<file path="src/rtl/multi_dataflow_tile_sequencer.sv">
// Job sequencer for the multi_dataflow HWPE: walks N tiles per start, programming the
// source and sink address generators per tile and raising a single done event per job.
module multi_dataflow_tile_sequencer #(
  parameter int ADDR_W = 32,
  parameter int LEN_W  = 16,
  parameter int TILE_W = 8
) (
  input  logic              clk_i,
  input  logic              rst_ni,
  input  logic              clear_i,
  input  logic              start_i,
  input  logic [ADDR_W-1:0] cfg_in_addr_i,
  input  logic [ADDR_W-1:0] cfg_out_addr_i,
  input  logic [LEN_W-1:0]  cfg_len_i,
  input  logic [TILE_W-1:0] cfg_n_tiles_i,
  input  logic [ADDR_W-1:0] cfg_stride_i,
  output logic              src_req_o,
  output logic [ADDR_W-1:0] src_addr_o,
  output logic [LEN_W-1:0]  src_len_o,
  input  logic              src_ack_i,
  input  logic              src_done_i,
  output logic              snk_req_o,
  output logic [ADDR_W-1:0] snk_addr_o,
  output logic [LEN_W-1:0]  snk_len_o,
  input  logic              snk_ack_i,
  input  logic              snk_done_i,
  output logic              engine_clear_o,
  output logic              busy_o,
  output logic [TILE_W-1:0] tile_idx_o,
  output logic              done_o
);

  typedef enum logic [2:0] {IDLE, CLR, ISSUE, WAIT, FIN} state_t;

  localparam logic [TILE_W-1:0] TILE_ONE = {{(TILE_W-1){1'b0}}, 1'b1};

  state_t state_q, state_d;

  logic [ADDR_W-1:0] src_addr_q, snk_addr_q, stride_q;
  logic [LEN_W-1:0]  len_q;
  logic [TILE_W-1:0] n_tiles_q, tile_idx_q;
  logic              src_req_q, snk_req_q;
  logic              src_acked_q, snk_acked_q;
  logic              src_done_q, snk_done_q;

  logic src_acked, snk_acked, src_done, snk_done;
  logic cfg_empty, last_tile, tile_done, advance, track_done;

  // A done pulse only counts once its side has accepted the current tile request.
  always_comb begin
    src_acked  = src_acked_q | (src_req_q & src_ack_i);
    snk_acked  = snk_acked_q | (snk_req_q & snk_ack_i);
    src_done   = src_done_q | (src_done_i & src_acked);
    snk_done   = snk_done_q | (snk_done_i & snk_acked);
    cfg_empty  = (cfg_len_i == '0) || (cfg_n_tiles_i == '0);
    last_tile  = (tile_idx_q == (n_tiles_q - TILE_ONE));
    tile_done  = (state_q == WAIT) && src_done && snk_done;
    advance    = tile_done && !last_tile;
    track_done = (state_q == ISSUE) || (state_q == WAIT);
  end

  always_comb begin
    state_d = state_q;
    case (state_q)
      IDLE: begin
        if (start_i) state_d = cfg_empty ? FIN : CLR;
      end
      CLR:   state_d = ISSUE;
      ISSUE: begin
        if (src_acked && snk_acked) state_d = WAIT;
      end
      WAIT: begin
        if (tile_done) state_d = last_tile ? FIN : ISSUE;
      end
      FIN:     state_d = IDLE;
      default: state_d = IDLE;
    endcase
  end

  always_ff @(posedge clk_i or negedge rst_ni) begin
    if (!rst_ni)      state_q <= IDLE;
    else if (clear_i) state_q <= IDLE;
    else              state_q <= state_d;
  end

  // Shadow config, per-tile address walk and per-side handshake tracking.
  always_ff @(posedge clk_i or negedge rst_ni) begin
    if (!rst_ni) begin
      src_addr_q  <= '0;
      snk_addr_q  <= '0;
      stride_q    <= '0;
      len_q       <= '0;
      n_tiles_q   <= '0;
      tile_idx_q  <= '0;
      src_req_q   <= 1'b0;
      snk_req_q   <= 1'b0;
      src_acked_q <= 1'b0;
      snk_acked_q <= 1'b0;
      src_done_q  <= 1'b0;
      snk_done_q  <= 1'b0;
    end else if (clear_i) begin
      src_addr_q  <= '0;
      snk_addr_q  <= '0;
      stride_q    <= '0;
      len_q       <= '0;
      n_tiles_q   <= '0;
      tile_idx_q  <= '0;
      src_req_q   <= 1'b0;
      snk_req_q   <= 1'b0;
      src_acked_q <= 1'b0;
      snk_acked_q <= 1'b0;
      src_done_q  <= 1'b0;
      snk_done_q  <= 1'b0;
    end else begin
      if ((state_q == IDLE) && start_i) begin
        src_addr_q <= cfg_in_addr_i;
        snk_addr_q <= cfg_out_addr_i;
        stride_q   <= cfg_stride_i;
        len_q      <= cfg_len_i;
        n_tiles_q  <= cfg_n_tiles_i;
        tile_idx_q <= '0;
      end else if (advance) begin
        src_addr_q <= src_addr_q + stride_q;
        snk_addr_q <= snk_addr_q + stride_q;
        tile_idx_q <= tile_idx_q + TILE_ONE;
      end

      if ((state_q == CLR) || advance) begin
        src_req_q   <= 1'b1;
        snk_req_q   <= 1'b1;
        src_acked_q <= 1'b0;
        snk_acked_q <= 1'b0;
      end else if (state_q == ISSUE) begin
        src_req_q   <= src_req_q & ~src_ack_i;
        snk_req_q   <= snk_req_q & ~snk_ack_i;
        src_acked_q <= src_acked;
        snk_acked_q <= snk_acked;
      end

      if (track_done && !tile_done) begin
        src_done_q <= src_done;
        snk_done_q <= snk_done;
      end else begin
        src_done_q <= 1'b0;
        snk_done_q <= 1'b0;
      end
    end
  end

  assign src_req_o      = src_req_q;
  assign snk_req_o      = snk_req_q;
  assign src_addr_o     = src_addr_q;
  assign snk_addr_o     = snk_addr_q;
  assign src_len_o      = len_q;
  assign snk_len_o      = len_q;
  assign tile_idx_o     = tile_idx_q;
  assign engine_clear_o = (state_q == CLR);
  assign busy_o         = (state_q == CLR) || (state_q == ISSUE) || (state_q == WAIT);
  assign done_o         = (state_q == FIN);

endmodule
</file>
<file path="config.mk">
export PLATFORM = ihp-sg13g2
export DESIGN_NAME = multi_dataflow_tile_sequencer
export DESIGN_NICKNAME = d
export VERILOG_FILES = /design/src/rtl/multi_dataflow_tile_sequencer.sv
export SDC_FILE = /design/constraint.sdc
export NUM_CORES = 1
export LEC_CHECK = 0
export ABC_AREA = 1
export BUFFER_PORTS_ARGS = -buffer_cell sg13g2_buf_2
export CORE_MARGIN = 24
export CORE_UTILIZATION = 50
export CTS_CLUSTER_SIZE = 8
export DETAILED_ROUTE_END_ITERATION = 8
export GPL_TIMING_DRIVEN = 0
export PLACE_DENSITY = 0.78
export SKIP_CTS_REPAIR_TIMING = 1
export SLEW_MARGIN = 25
export SYNTH_ARGS = -nofsm -noshare
export SYNTH_HDL_FRONTEND = slang
export SYNTH_SLANG_ARGS = --single-unit
</file>
<file path="constraint.sdc">
create_clock -name clk_i -period 2.3 [get_ports clk_i]
set_input_delay 0.23 -clock clk_i [delete_from_list [all_inputs] [get_ports clk_i]]
set_output_delay 0.23 -clock clk_i [all_outputs]
set_load 0.02 [all_outputs]
</file>
==> run metrics, run 1 <==
outcome finished, violations left; violated checks fanout limit, setup timing; Slew @ Worst Pin 0.295 ns; Worst R2R Start snk_addr_o[1]; Via density 5.64; Mapped Avg Cell Area 12.5 um^2; worst hold path class input port to register; CP Data Arrival Time 2.87 ns; max cap viols 0; r2r setup slk -0.31 ns; CP Launch Type register; Post-DP HPWL 37.4 mm; Detailed Routing Iterations Pass 1 5; Routed WL per cell 26.4 um; DRC violations left 0; die height 232 um; post-synthesis sequential area ratio 0.395; P&R area growth vs syn 28.8%; FF-to-FF path depth 34; # setup viols final 21; Syn Inst Count 1355; final instance area 21900 um^2; Tcrit/Tclk final 1.14; initial antenna violation count 0; max-fanout violation count 1; Pwr Total 11.6 mW; nets 1903; crit-path max cell delay 0.21 ns; Clock Path Buffers 3; Period minus WS final 2.61 ns; sequential share of power 0.394; Syn Nets 1483; vias 10100; Port Buf Inserts 235; clock group share of total power 0.257; largest net degree at the start of global routing 17; post-synthesis cell area 17000 um^2; Logic pwr share 0.349; # IOs 237; first-pass GRT wire length 68.1 mm; Relative slew margins 0.882; most frequent CP cell nand2_2; warning count from the yosys run 1; Max VDD drop 12.1 mV; Fin. Hold Viols 0; CORE AREA 33400 um^2; WL final 47.1 mm; Worst-Skew Late Latency 0.37 ns; Slowest cell on crit path dfrbpq_2; Clock Skews 0.00749 ns; Worst EP required 2.56 ns; H-tree levels 5; clock-pin slew on the worst setup and hold paths 0.03 ns; crit path kind register to register; PD cells 530 nW/um^2; Yosys cell types 31; clock root cell buf_8; # rows 48; net switching share of the total power 0.332; GRT Util Overall 0.111; placed cell areas 19600 um^2; post-route setup slack -0.315 ns; Routed Antenna Nets 0; TAP cells 0; Diodes inserted 0; share of layout cells above drive strength 1 0.261; die footprint 54000 um^2; unrepaired setup endpoints after global routing yes; Worst Setup SP snk_addr_o[1]; GR Overflow Total 0; sw power 3.85 mW; final core occ 0.656; Leakage Power 868 nW; Worst setup EP type register; vias in the first global route 9635; Internal 7.75 mW; #FFs+latches synth 137; CTS buffer count 49; crit-path max FO 4; DR iter-0 viols 702; fmax 382 MHz; Slew Limit Fails 0; Critical Path End snk_addr_o[30]; CTS Sinks 137; worst r2r dst snk_addr_o[30]; setup slack at placement -0.638 ns; GP Congestion 0.593; initial core utilization 0.509; Die Width 232 um; Total Neg Setup Slack -3.73 ns; CTS tree done
-- through the flow --
| step | instances | hold WS, ns |
|---|---|---|
| CTS | 1709 | -0.00182 |
| floorplan | 1355 | 0.268 |
| global placement | 1590 | 0.281 |
| finish | 1782 | 0.0221 |
| global route | 1782 | 0.00351 |
| detailed placement | 1651 | 0.289 |
-- registers in the layout (all words and copies together), names as in the netlist --
name and cells:
snk_addr_o 32, src_addr_o 32, state_q 3, stride_q 32, snk_acked_q 1, snk_len_o 16
snk_req_o 1, snk_done_q 1, tile_idx_o 8, src_req_o 1, n_tiles_q 8, src_acked_q 1
src_done_q 1
-- power by group through the flow --
| stage | registers (mW) | clock network, mW | logic, mW |
|---|---|---|---|
| finish | 4.57 | 2.98 | 4.05 |
| global route | 4.63 | 3.12 | 4.46 |
| CTS | 4.55 | 2.99 | 3.88 |
| detailed placement | 4.57 | 0 | 3.85 |
| global placement | 4.56 | 0 | 3.64 |
| floorplan | 4.77 | 0 | 2.24 |
-- cell usage in the layout (no fill, tap or decap), types with 34 or more instances in the layout --
cell type,count
nor2_1,147
buf_2,247
a21oi_1,99
inv_1,208
dfrbpq_1,131
o21ai_1,149
buf_1,164
buf_8,38
nand2_1,211
xnor2_1,42
nand2b_1,34
nand3_1,45
nand2_2,106
-- worst max-delay path, delay by kind of cell (launching register included) --
family                 cells  cell delay, ns
AOI/OAI and AO/OA          1            0.05
buffers and inverters      1            0.11
DFF                        1            0.21
and+or+nand+nor           32            2.14
-- kinds of logic (layout without fill, tap and decap cells) --
family,count (synthesis),in the layout,synth area share
simple gates,595,595,0.291
compound gates,291,291,0.163
buf+inv,285,712,0.110
flops,137,137,0.395
xor+xnor,47,47,0.0402
-- worst min-delay path by stage --
stage | slack, ns | start | to | cells after the start
final | 0.02 | cfg_stride_i[20] | stride_q[20] | 3
after global routing | 0.004 | cfg_stride_i[21] | stride_q[21] | 3
after CTS | -0.002 | cfg_stride_i[20] | stride_q[20] | 3
after detailed placement | 0.29 | src_acked_q | src_acked_q | 2
after global placement | 0.28 | src_acked_q | src_acked_q | 2
after floorplan | 0.27 | snk_acked_q | snk_acked_q | 2
-- cell usage after synthesis (all sizes together) --
library cell / number / share of area
nor2: 151 / 0.065
nand3: 45 / 0.024
dlygate4sd2: 1 / 0.00085
buf: 57 / 0.028
nand3b: 5 / 0.0037
xor2: 5 / 0.0043
and2: 3 / 0.0016
nor3: 16 / 0.0085
xnor2: 42 / 0.036
a22oi: 6 / 0.0038
inv: 227 / 0.082
a21oi: 104 / 0.056
o21ai: 149 / 0.080
nor4: 6 / 0.0038
nand4: 3 / 0.0019
a21o: 32 / 0.024
or2: 3 / 0.0017
dfrbpq: 137 / 0.40
nand2: 317 / 0.15
nor2b: 7 / 0.0037
nand2b: 39 / 0.022
-- final cells by class --
cell class	instances	area (um^2)
sequential	137	6720
fill	1733	11500
timing repair buffer	369	3190
clock buffer	49	1500
clock inverter	9	49.0
multi-input combinational	933	8500
inverter	227	1390
buffer	58	519
-- metal layers --
| metal | part of all wire | wire length, um | GRT usage | vias to the layer above |
|---|---|---|---|---|
| Metal1 | - | - | - | 5199 |
| Metal2 | 0.49 | 23000 | 0.264 | 4535 |
| Metal3 | 0.46 | 21900 | 0.186 | 320 |
| Metal4 | 0.046 | 2190 | 0.00137 | 3 |
| Metal5 | 0.00068 | 32 | 0 | - |
(Power assumes the default switching activity.)
==> run 2, diff against run 1 <==
- CTS_BUF_LIST: unset -> sg13g2_buf_4 sg13g2_buf_8
==> run 2 against run 1 <==
  * The run still ends with fanout limit, setup timing unresolved
  * Critical path type unchanged
  * Hold slack better by 0.068 ns
  * Sequential share of layout area is 0.56 points higher
  * Clock skew is 0.00088 ns lower
  * First-iteration DRC count shrank 8.3%
  * Combinational power about the same
  * Global-route usage down 0.051 points
  * Non-clock buffer count decreased by 3
  * Sequential power about the same
  * Cell area fell by 1.8%
  * Flip-flop and latch count stayed put
  * Highest routed layer is now Metal4
  * Fmax increased by 0.13%
  * Largest cell class unchanged
  * Wire length decreased by 0.43%
==> run metrics, run 2 (same netlist as run 1, synthesis figures left out) <==
CTS tree done (unchanged); die footprint 54000 um^2 (unchanged); share of layout cells above drive strength 1 0.260 (was 0.261); Leakage Power 878 nW (was 868 nW); CTS Sinks 137 (unchanged); fmax 383 MHz (was 382 MHz); Slew @ Worst Pin 0.292 ns (was 0.295 ns); outcome finished, violations left (unchanged); worst hold path class input port to register (unchanged); Max VDD drop 11.5 mV (was 12.1 mV); initial antenna violation count 0 (unchanged); vias in the first global route 9600 (was 9635); Die Width 232 um (unchanged); max-fanout violation count 1 (unchanged); most frequent CP cell nand2_2 (unchanged); FF-to-FF path depth 34 (unchanged); Hold Path Depth 3 (unchanged); Relative slew margins 0.884 (was 0.882); unrepaired setup endpoints after global routing yes (unchanged); violated checks fanout limit, setup timing (unchanged); FILL cells 1771 (was 1733); Slew Limit Fails 0 (unchanged); die height 232 um (unchanged); TAP cells 0 (unchanged); Worst setup EP type register (unchanged); PD cells 512 nW/um^2 (was 530 nW/um^2); # setup viols final 21 (unchanged); initial core utilization 0.509 (unchanged); Clock Skews 0.00661 ns (was 0.00749 ns); post-route setup slack -0.311 ns (was -0.315 ns); Period minus WS final 2.61 ns (about the same); Routed Antenna Nets 0 (unchanged); clock-pin slew on the worst setup and hold paths 0.03 ns (about the same); DR iter-0 viols 644 (was 702); Post-DP HPWL 37.4 mm (unchanged); Pwr Total 11.0 mW (was 11.6 mW); Fin. Hold Viols 0 (unchanged); P&R area growth vs syn 26.5% (was 28.8%); hold_ws 0.0897 ns (was 0.0221 ns); vias 9955 (was 10100); WL Metal3 21.8 mm (was 21.9 mm); Port Buf Inserts 235 (unchanged); crit-path max cell delay 0.21 ns (about the same); Via density 5.60 (was 5.64); nets 1900 (was 1903); H-tree levels 5 (unchanged); Detailed Routing Iterations Pass 1 5 (unchanged); crit-path max FO 4 (unchanged); CTS buffer count 49 (unchanged); crit path kind register to register (unchanged); CORE AREA 33400 um^2 (unchanged); clock root cell buf_8 (unchanged); Worst-Skew Late Latency 0.31 ns (was 0.37 ns); Clock Path Buffers 3 (unchanged); area of the multi-input gates 8490 um^2 (was 8500 um^2); CP Data Arrival Time 2.80 ns (was 2.87 ns); max cap viols 0 (unchanged); most frequent cells in the layout buf_2 (244), nand2_1 (211), inv_1 (208) (was buf_2 (247), nand2_1 (211), inv_1 (208)); max layer used Metal4 (was Metal5); Diodes inserted 0 (unchanged); Slowest cell on crit path dfrbpq_2 (unchanged); wl on Metal2 23.1 mm (was 23.0 mm); GP Congestion 0.593 (unchanged); Metal4 routed WL 1.97 mm (was 2.19 mm); WL final 46.9 mm (was 47.1 mm); # rows 48 (unchanged); GR Overflow Total 0 (unchanged); Sequential Area 6720 um^2 (unchanged); # IOs 237 (unchanged); DRC violations left 0 (unchanged); first-pass GRT wire length 67.7 mm (was 68.1 mm); Routed WL per cell 26.4 um (about the same); GRT Util Overall 0.111 (about the same); Tcrit/Tclk final 1.14 (about the same); CP Launch Type register (unchanged); commonest non-fill, non-tap cell in the layout buf_2 (unchanged); Worst EP required 2.49 ns (was 2.56 ns); largest net degree at the start of global routing 17 (unchanged)
## run 2: cell count changes in the layout (fill, tap and decap cells not counted), sizes merged
| cell | delta |
|---|---|
| dlygate4sd3 | -2 |
| buf | -1 |
## run 2: final timing paths
path | start | end | slack [ns]
setup / recovery | snk_addr_o[1] | snk_addr_o[30] | -0.31
hold / removal | cfg_stride_i[5] | stride_q[5] | 0.09
setup reg to reg | snk_addr_o[1] | snk_addr_o[30] | -0.31
hold reg to reg | src_acked_q | src_acked_q | 0.29
max in group asynchronous | rst_ni | n_tiles_q[4] | 1.36
min in group asynchronous | rst_ni | stride_q[31] | 0.29
## run 2: area by class of cell
| cell class | count | share of cell area |
|---|---|---|
| clock buffer | 49 | 0.0538 |
| clock inverter | 9 | 0.00228 |
| inverter | 227 | 0.0648 |
| multi-input combinational | 933 | 0.395 |
| sequential | 137 | 0.313 |
| timing repair buffer | 366 | 0.147 |
| buffer | 58 | 0.0242 |
## run 2: layer usage
| layer | vias up | GRT usage |
|---|---|---|
| Metal1 | 5199 | - |
| Metal2 | 4461 | 0.263 |
| Metal3 | 295 | 0.186 |
| Metal4 | 0 | 0.00121 |
| Metal5 | - | 0 |
## run 2: report_power, final
part	internal, mW	total [mW]	switching, mW
clock network	1.57	2.39	0.819
logic	1.52	4.04	2.52
registers	4.16	4.56	0.404
## run 2: critical path, delay by kind of cell, from the launching register on
kind | cells | cell delay [ns]
AO/OA/AOI/OAI | 1 | 0.05
AND/OR/NAND/NOR | 32 | 2.13
flip-flops | 1 | 0.21
buffers and inverters | 1 | 0.10
## run 2: through the flow
step | util | TNS (ns) | cell area [um^2] | worst slack, ns | std cells
floorplan | - | 0 | 17000 | 0.00405 | 1355
global placement | 0.573 | -12.67 | 19100 | -0.371 | 1590
detailed placement | 0.586 | -31.27 | 19600 | -0.638 | 1651
CTS | 0.622 | -32.83 | 20800 | -0.661 | 1709
global route | 0.644 | -9.31 | 21500 | -0.486 | 1779
finish | 0.644 | -3.67 | 21500 | -0.311 | 1779
==> run 3, diff against run 2 <==
- CORE_ASPECT_RATIO: unset -> 1.75
==> run 3 against run 2 <==
  * The run still ends with fanout limit, setup timing unresolved
  * Sequential share of layout area rose by 0.098 points
  * Utilization rose by 0.20 points
  * Non-clock buffer count fell by 8
  * Flip-flop and latch count did not move
  * Setup slack got worse by 0.0042 ns
  * Global-route usage rose by 0.25 points
  * Fmax fell by 0.16%
  * Via count rose by 3.1%
  * Critical path type unchanged
  * Largest cell class unchanged
==> run metrics, run 3 (same netlist as run 1, synthesis figures left out) <==
Internal 7.24 mW (about the same); commonest non-fill, non-tap cell in the layout buf_2 (unchanged); fmax 382 MHz (was 383 MHz); share of layout cells above drive strength 1 0.258 (was 0.260); Routed WL per cell 27.2 um (was 26.4 um); Max VDD drop 8.74 mV (was 11.5 mV); DRC violations left 0 (unchanged); r2r setup slk -0.32 ns (was -0.31 ns); die footprint 54700 um^2 (was 54000 um^2); WL final 48.1 mm (was 46.9 mm); Routed Antenna Nets 0 (unchanged); Via density 5.80 (was 5.60); H-tree levels 5 (unchanged); vias 10300 (was 9955); Slowest cell on crit path dfrbpq_2 (unchanged); Total Neg Setup Slack -3.58 ns (was -3.67 ns); Slew @ Worst Pin 0.299 ns (was 0.292 ns); CTS tree done (unchanged); largest net degree at the start of global routing 17 (unchanged); Clock Skews 0.0106 ns (was 0.00661 ns); Hold Path Depth 3 (unchanged); first-pass GRT wire length 69.2 mm (was 67.7 mm); violated checks fanout limit, setup timing (unchanged); Worst-Skew Late Latency 0.31 ns (about the same); most frequent CP cell nand2_2 (unchanged); unrepaired setup endpoints after global routing yes (unchanged); initial antenna violation count 0 (unchanged); WL Metal3 19.8 mm (was 21.8 mm); post-route setup slack -0.315 ns (was -0.311 ns); sequential share of power 0.415 (about the same); CORE AREA 33100 um^2 (was 33400 um^2); initial core utilization 0.512 (was 0.509); Logic pwr share 0.368 (about the same); DR iter-0 viols 754 (was 644); worst hold path class input port to register (unchanged); Relative slew margins 0.881 (was 0.884); vias in the first global route 9488 (was 9600); Post-DP HPWL 38.9 mm (was 37.4 mm); Die Width 187 um (was 232 um); max cap viols 0 (unchanged); Slew Limit Fails 0 (unchanged); # IOs 237 (unchanged); P&R area growth vs syn 26.1% (was 26.5%); Leakage Power 859 nW (was 878 nW); Worst Setup SP stride_q[0] (was snk_addr_o[1]); crit-path max FO 5 (was 4); Critical Path End snk_addr_o[30] (unchanged); net switching share of the total power 0.344 (was 0.341); max-fanout violation count 1 (unchanged); Detailed Routing Iterations Pass 1 5 (unchanged); GP Congestion 0.570 (was 0.593); most frequent cells in the layout buf_2 (244), nand2_1 (213), inv_1 (208) (was buf_2 (244), nand2_1 (211), inv_1 (208)); # rows 63 (was 48); FF-to-FF path depth 34 (unchanged); # setup viols final 18 (was 21); worst r2r dst snk_addr_o[30] (unchanged); hold_ws 0.0911 ns (was 0.0897 ns); clock root cell buf_8 (unchanged); outcome finished, violations left (unchanged); crit-path max cell delay 0.21 ns (about the same); Clock Path Buffers 3 (unchanged); GR Overflow Total 0 (unchanged); Diodes inserted 0 (unchanged); Fin. Hold Viols 0 (unchanged); TAP cells 0 (unchanged); wl on Metal2 25.4 mm (was 23.1 mm); Worst R2R Start stride_q[0] (was snk_addr_o[1]); Worst setup EP type register (unchanged); nets 1892 (was 1900); Period minus WS final 2.62 ns (was 2.61 ns); sw power 3.79 mW (was 3.75 mW); CP Launch Type register (unchanged); Metal4 routed WL 2.83 mm (was 1.97 mm); Port Buf Inserts 235 (unchanged); die height 292 um (was 232 um); crit path kind register to register (unchanged); PD cells 515 nW/um^2 (was 512 nW/um^2); GRT Util Overall 0.113 (was 0.111); CTS buffer count 49 (unchanged); clock-pin slew on the worst setup and hold paths 0.03 ns (about the same); clock group share of total power 0.217 (about the same); CTS Sinks 137 (unchanged); CP Data Arrival Time 2.80 ns (about the same); Tcrit/Tclk final 1.14 (about the same); Worst EP required 2.49 ns (about the same)
-- run 3: cell types whose count changed in the layout (fill, tap and decap cells not counted) --
| cell | previous run | this run |
|---|---|---|
| a21oi_1 | 100 | 99 |
| nand2_1 | 211 | 213 |
| nor2_2 | 4 | 3 |
| nand2_2 | 106 | 104 |
| nor2_1 | 147 | 148 |
| buf_1 | 165 | 160 |
| buf_4 | 9 | 4 |
| a21oi_2 | 4 | 5 |
| buf_8 | 54 | 56 |
-- run 3: power groups by stage --
stage | combinational [mW] | clock [mW] | sequential [mW]
floorplan | 2.24 | 0 | 4.77
global placement | 3.66 | 0 | 4.57
finish | 4.05 | 2.40 | 4.58
global route | 4.47 | 2.52 | 4.64
CTS | 3.89 | 2.40 | 4.56
detailed placement | 3.87 | 0 | 4.58
-- run 3: cell type report --
type | instances | area (um^2)
Clock inverter | 9 | 49.0
Fill cell | 1817 | 11700
Buffer | 58 | 515
Timing Repair Buffer | 358 | 3100
Multi-Input combinational cell | 933 | 8480
Inverter | 227 | 1390
Sequential cell | 137 | 6720
Clock buffer | 49 | 1160
-- run 3: worst max-delay path, delay by kind of cell, from the launching register on --
kind	cells	cell delay, ns
compound gates	1	0.15
flops	1	0.21
simple gates	33	2.14
-- run 3: per-layer routing --
layer | track usage | part of all wire | vias up
Metal3 | 0.165 | 0.41 | 397
Metal1 | - | - | 5183
Metal5 | 0 | 0.00094 | -
Metal2 | 0.298 | 0.53 | 4680
Metal4 | 0.00517 | 0.059 | 5
-- run 3: metrics by stage --
step	instance area [um^2]	worst slack, ns	power, mW	cells	util
after floorplan	17000	0.00405	7.02	1355	-
after global placement	19100	-0.323	8.23	1590	0.577
after detailed placement	19600	-0.750	8.45	1652	0.590
after CTS	20800	-0.766	10.9	1710	0.626
after global routing	21400	-0.565	11.6	1771	0.646
final	21400	-0.315	11.0	1771	0.646
-- run 3: worst min path at each step --
stage                     startpoint           end  slack, ns
finish               cfg_stride_i[3]   stride_q[3]       0.09
global route         cfg_stride_i[4]   stride_q[4]       0.06
CTS                 cfg_stride_i[24]  stride_q[24]       0.07
detailed placement       snk_acked_q   snk_acked_q       0.29
global placement         snk_acked_q   snk_acked_q       0.28
floorplan                snk_acked_q   snk_acked_q       0.27
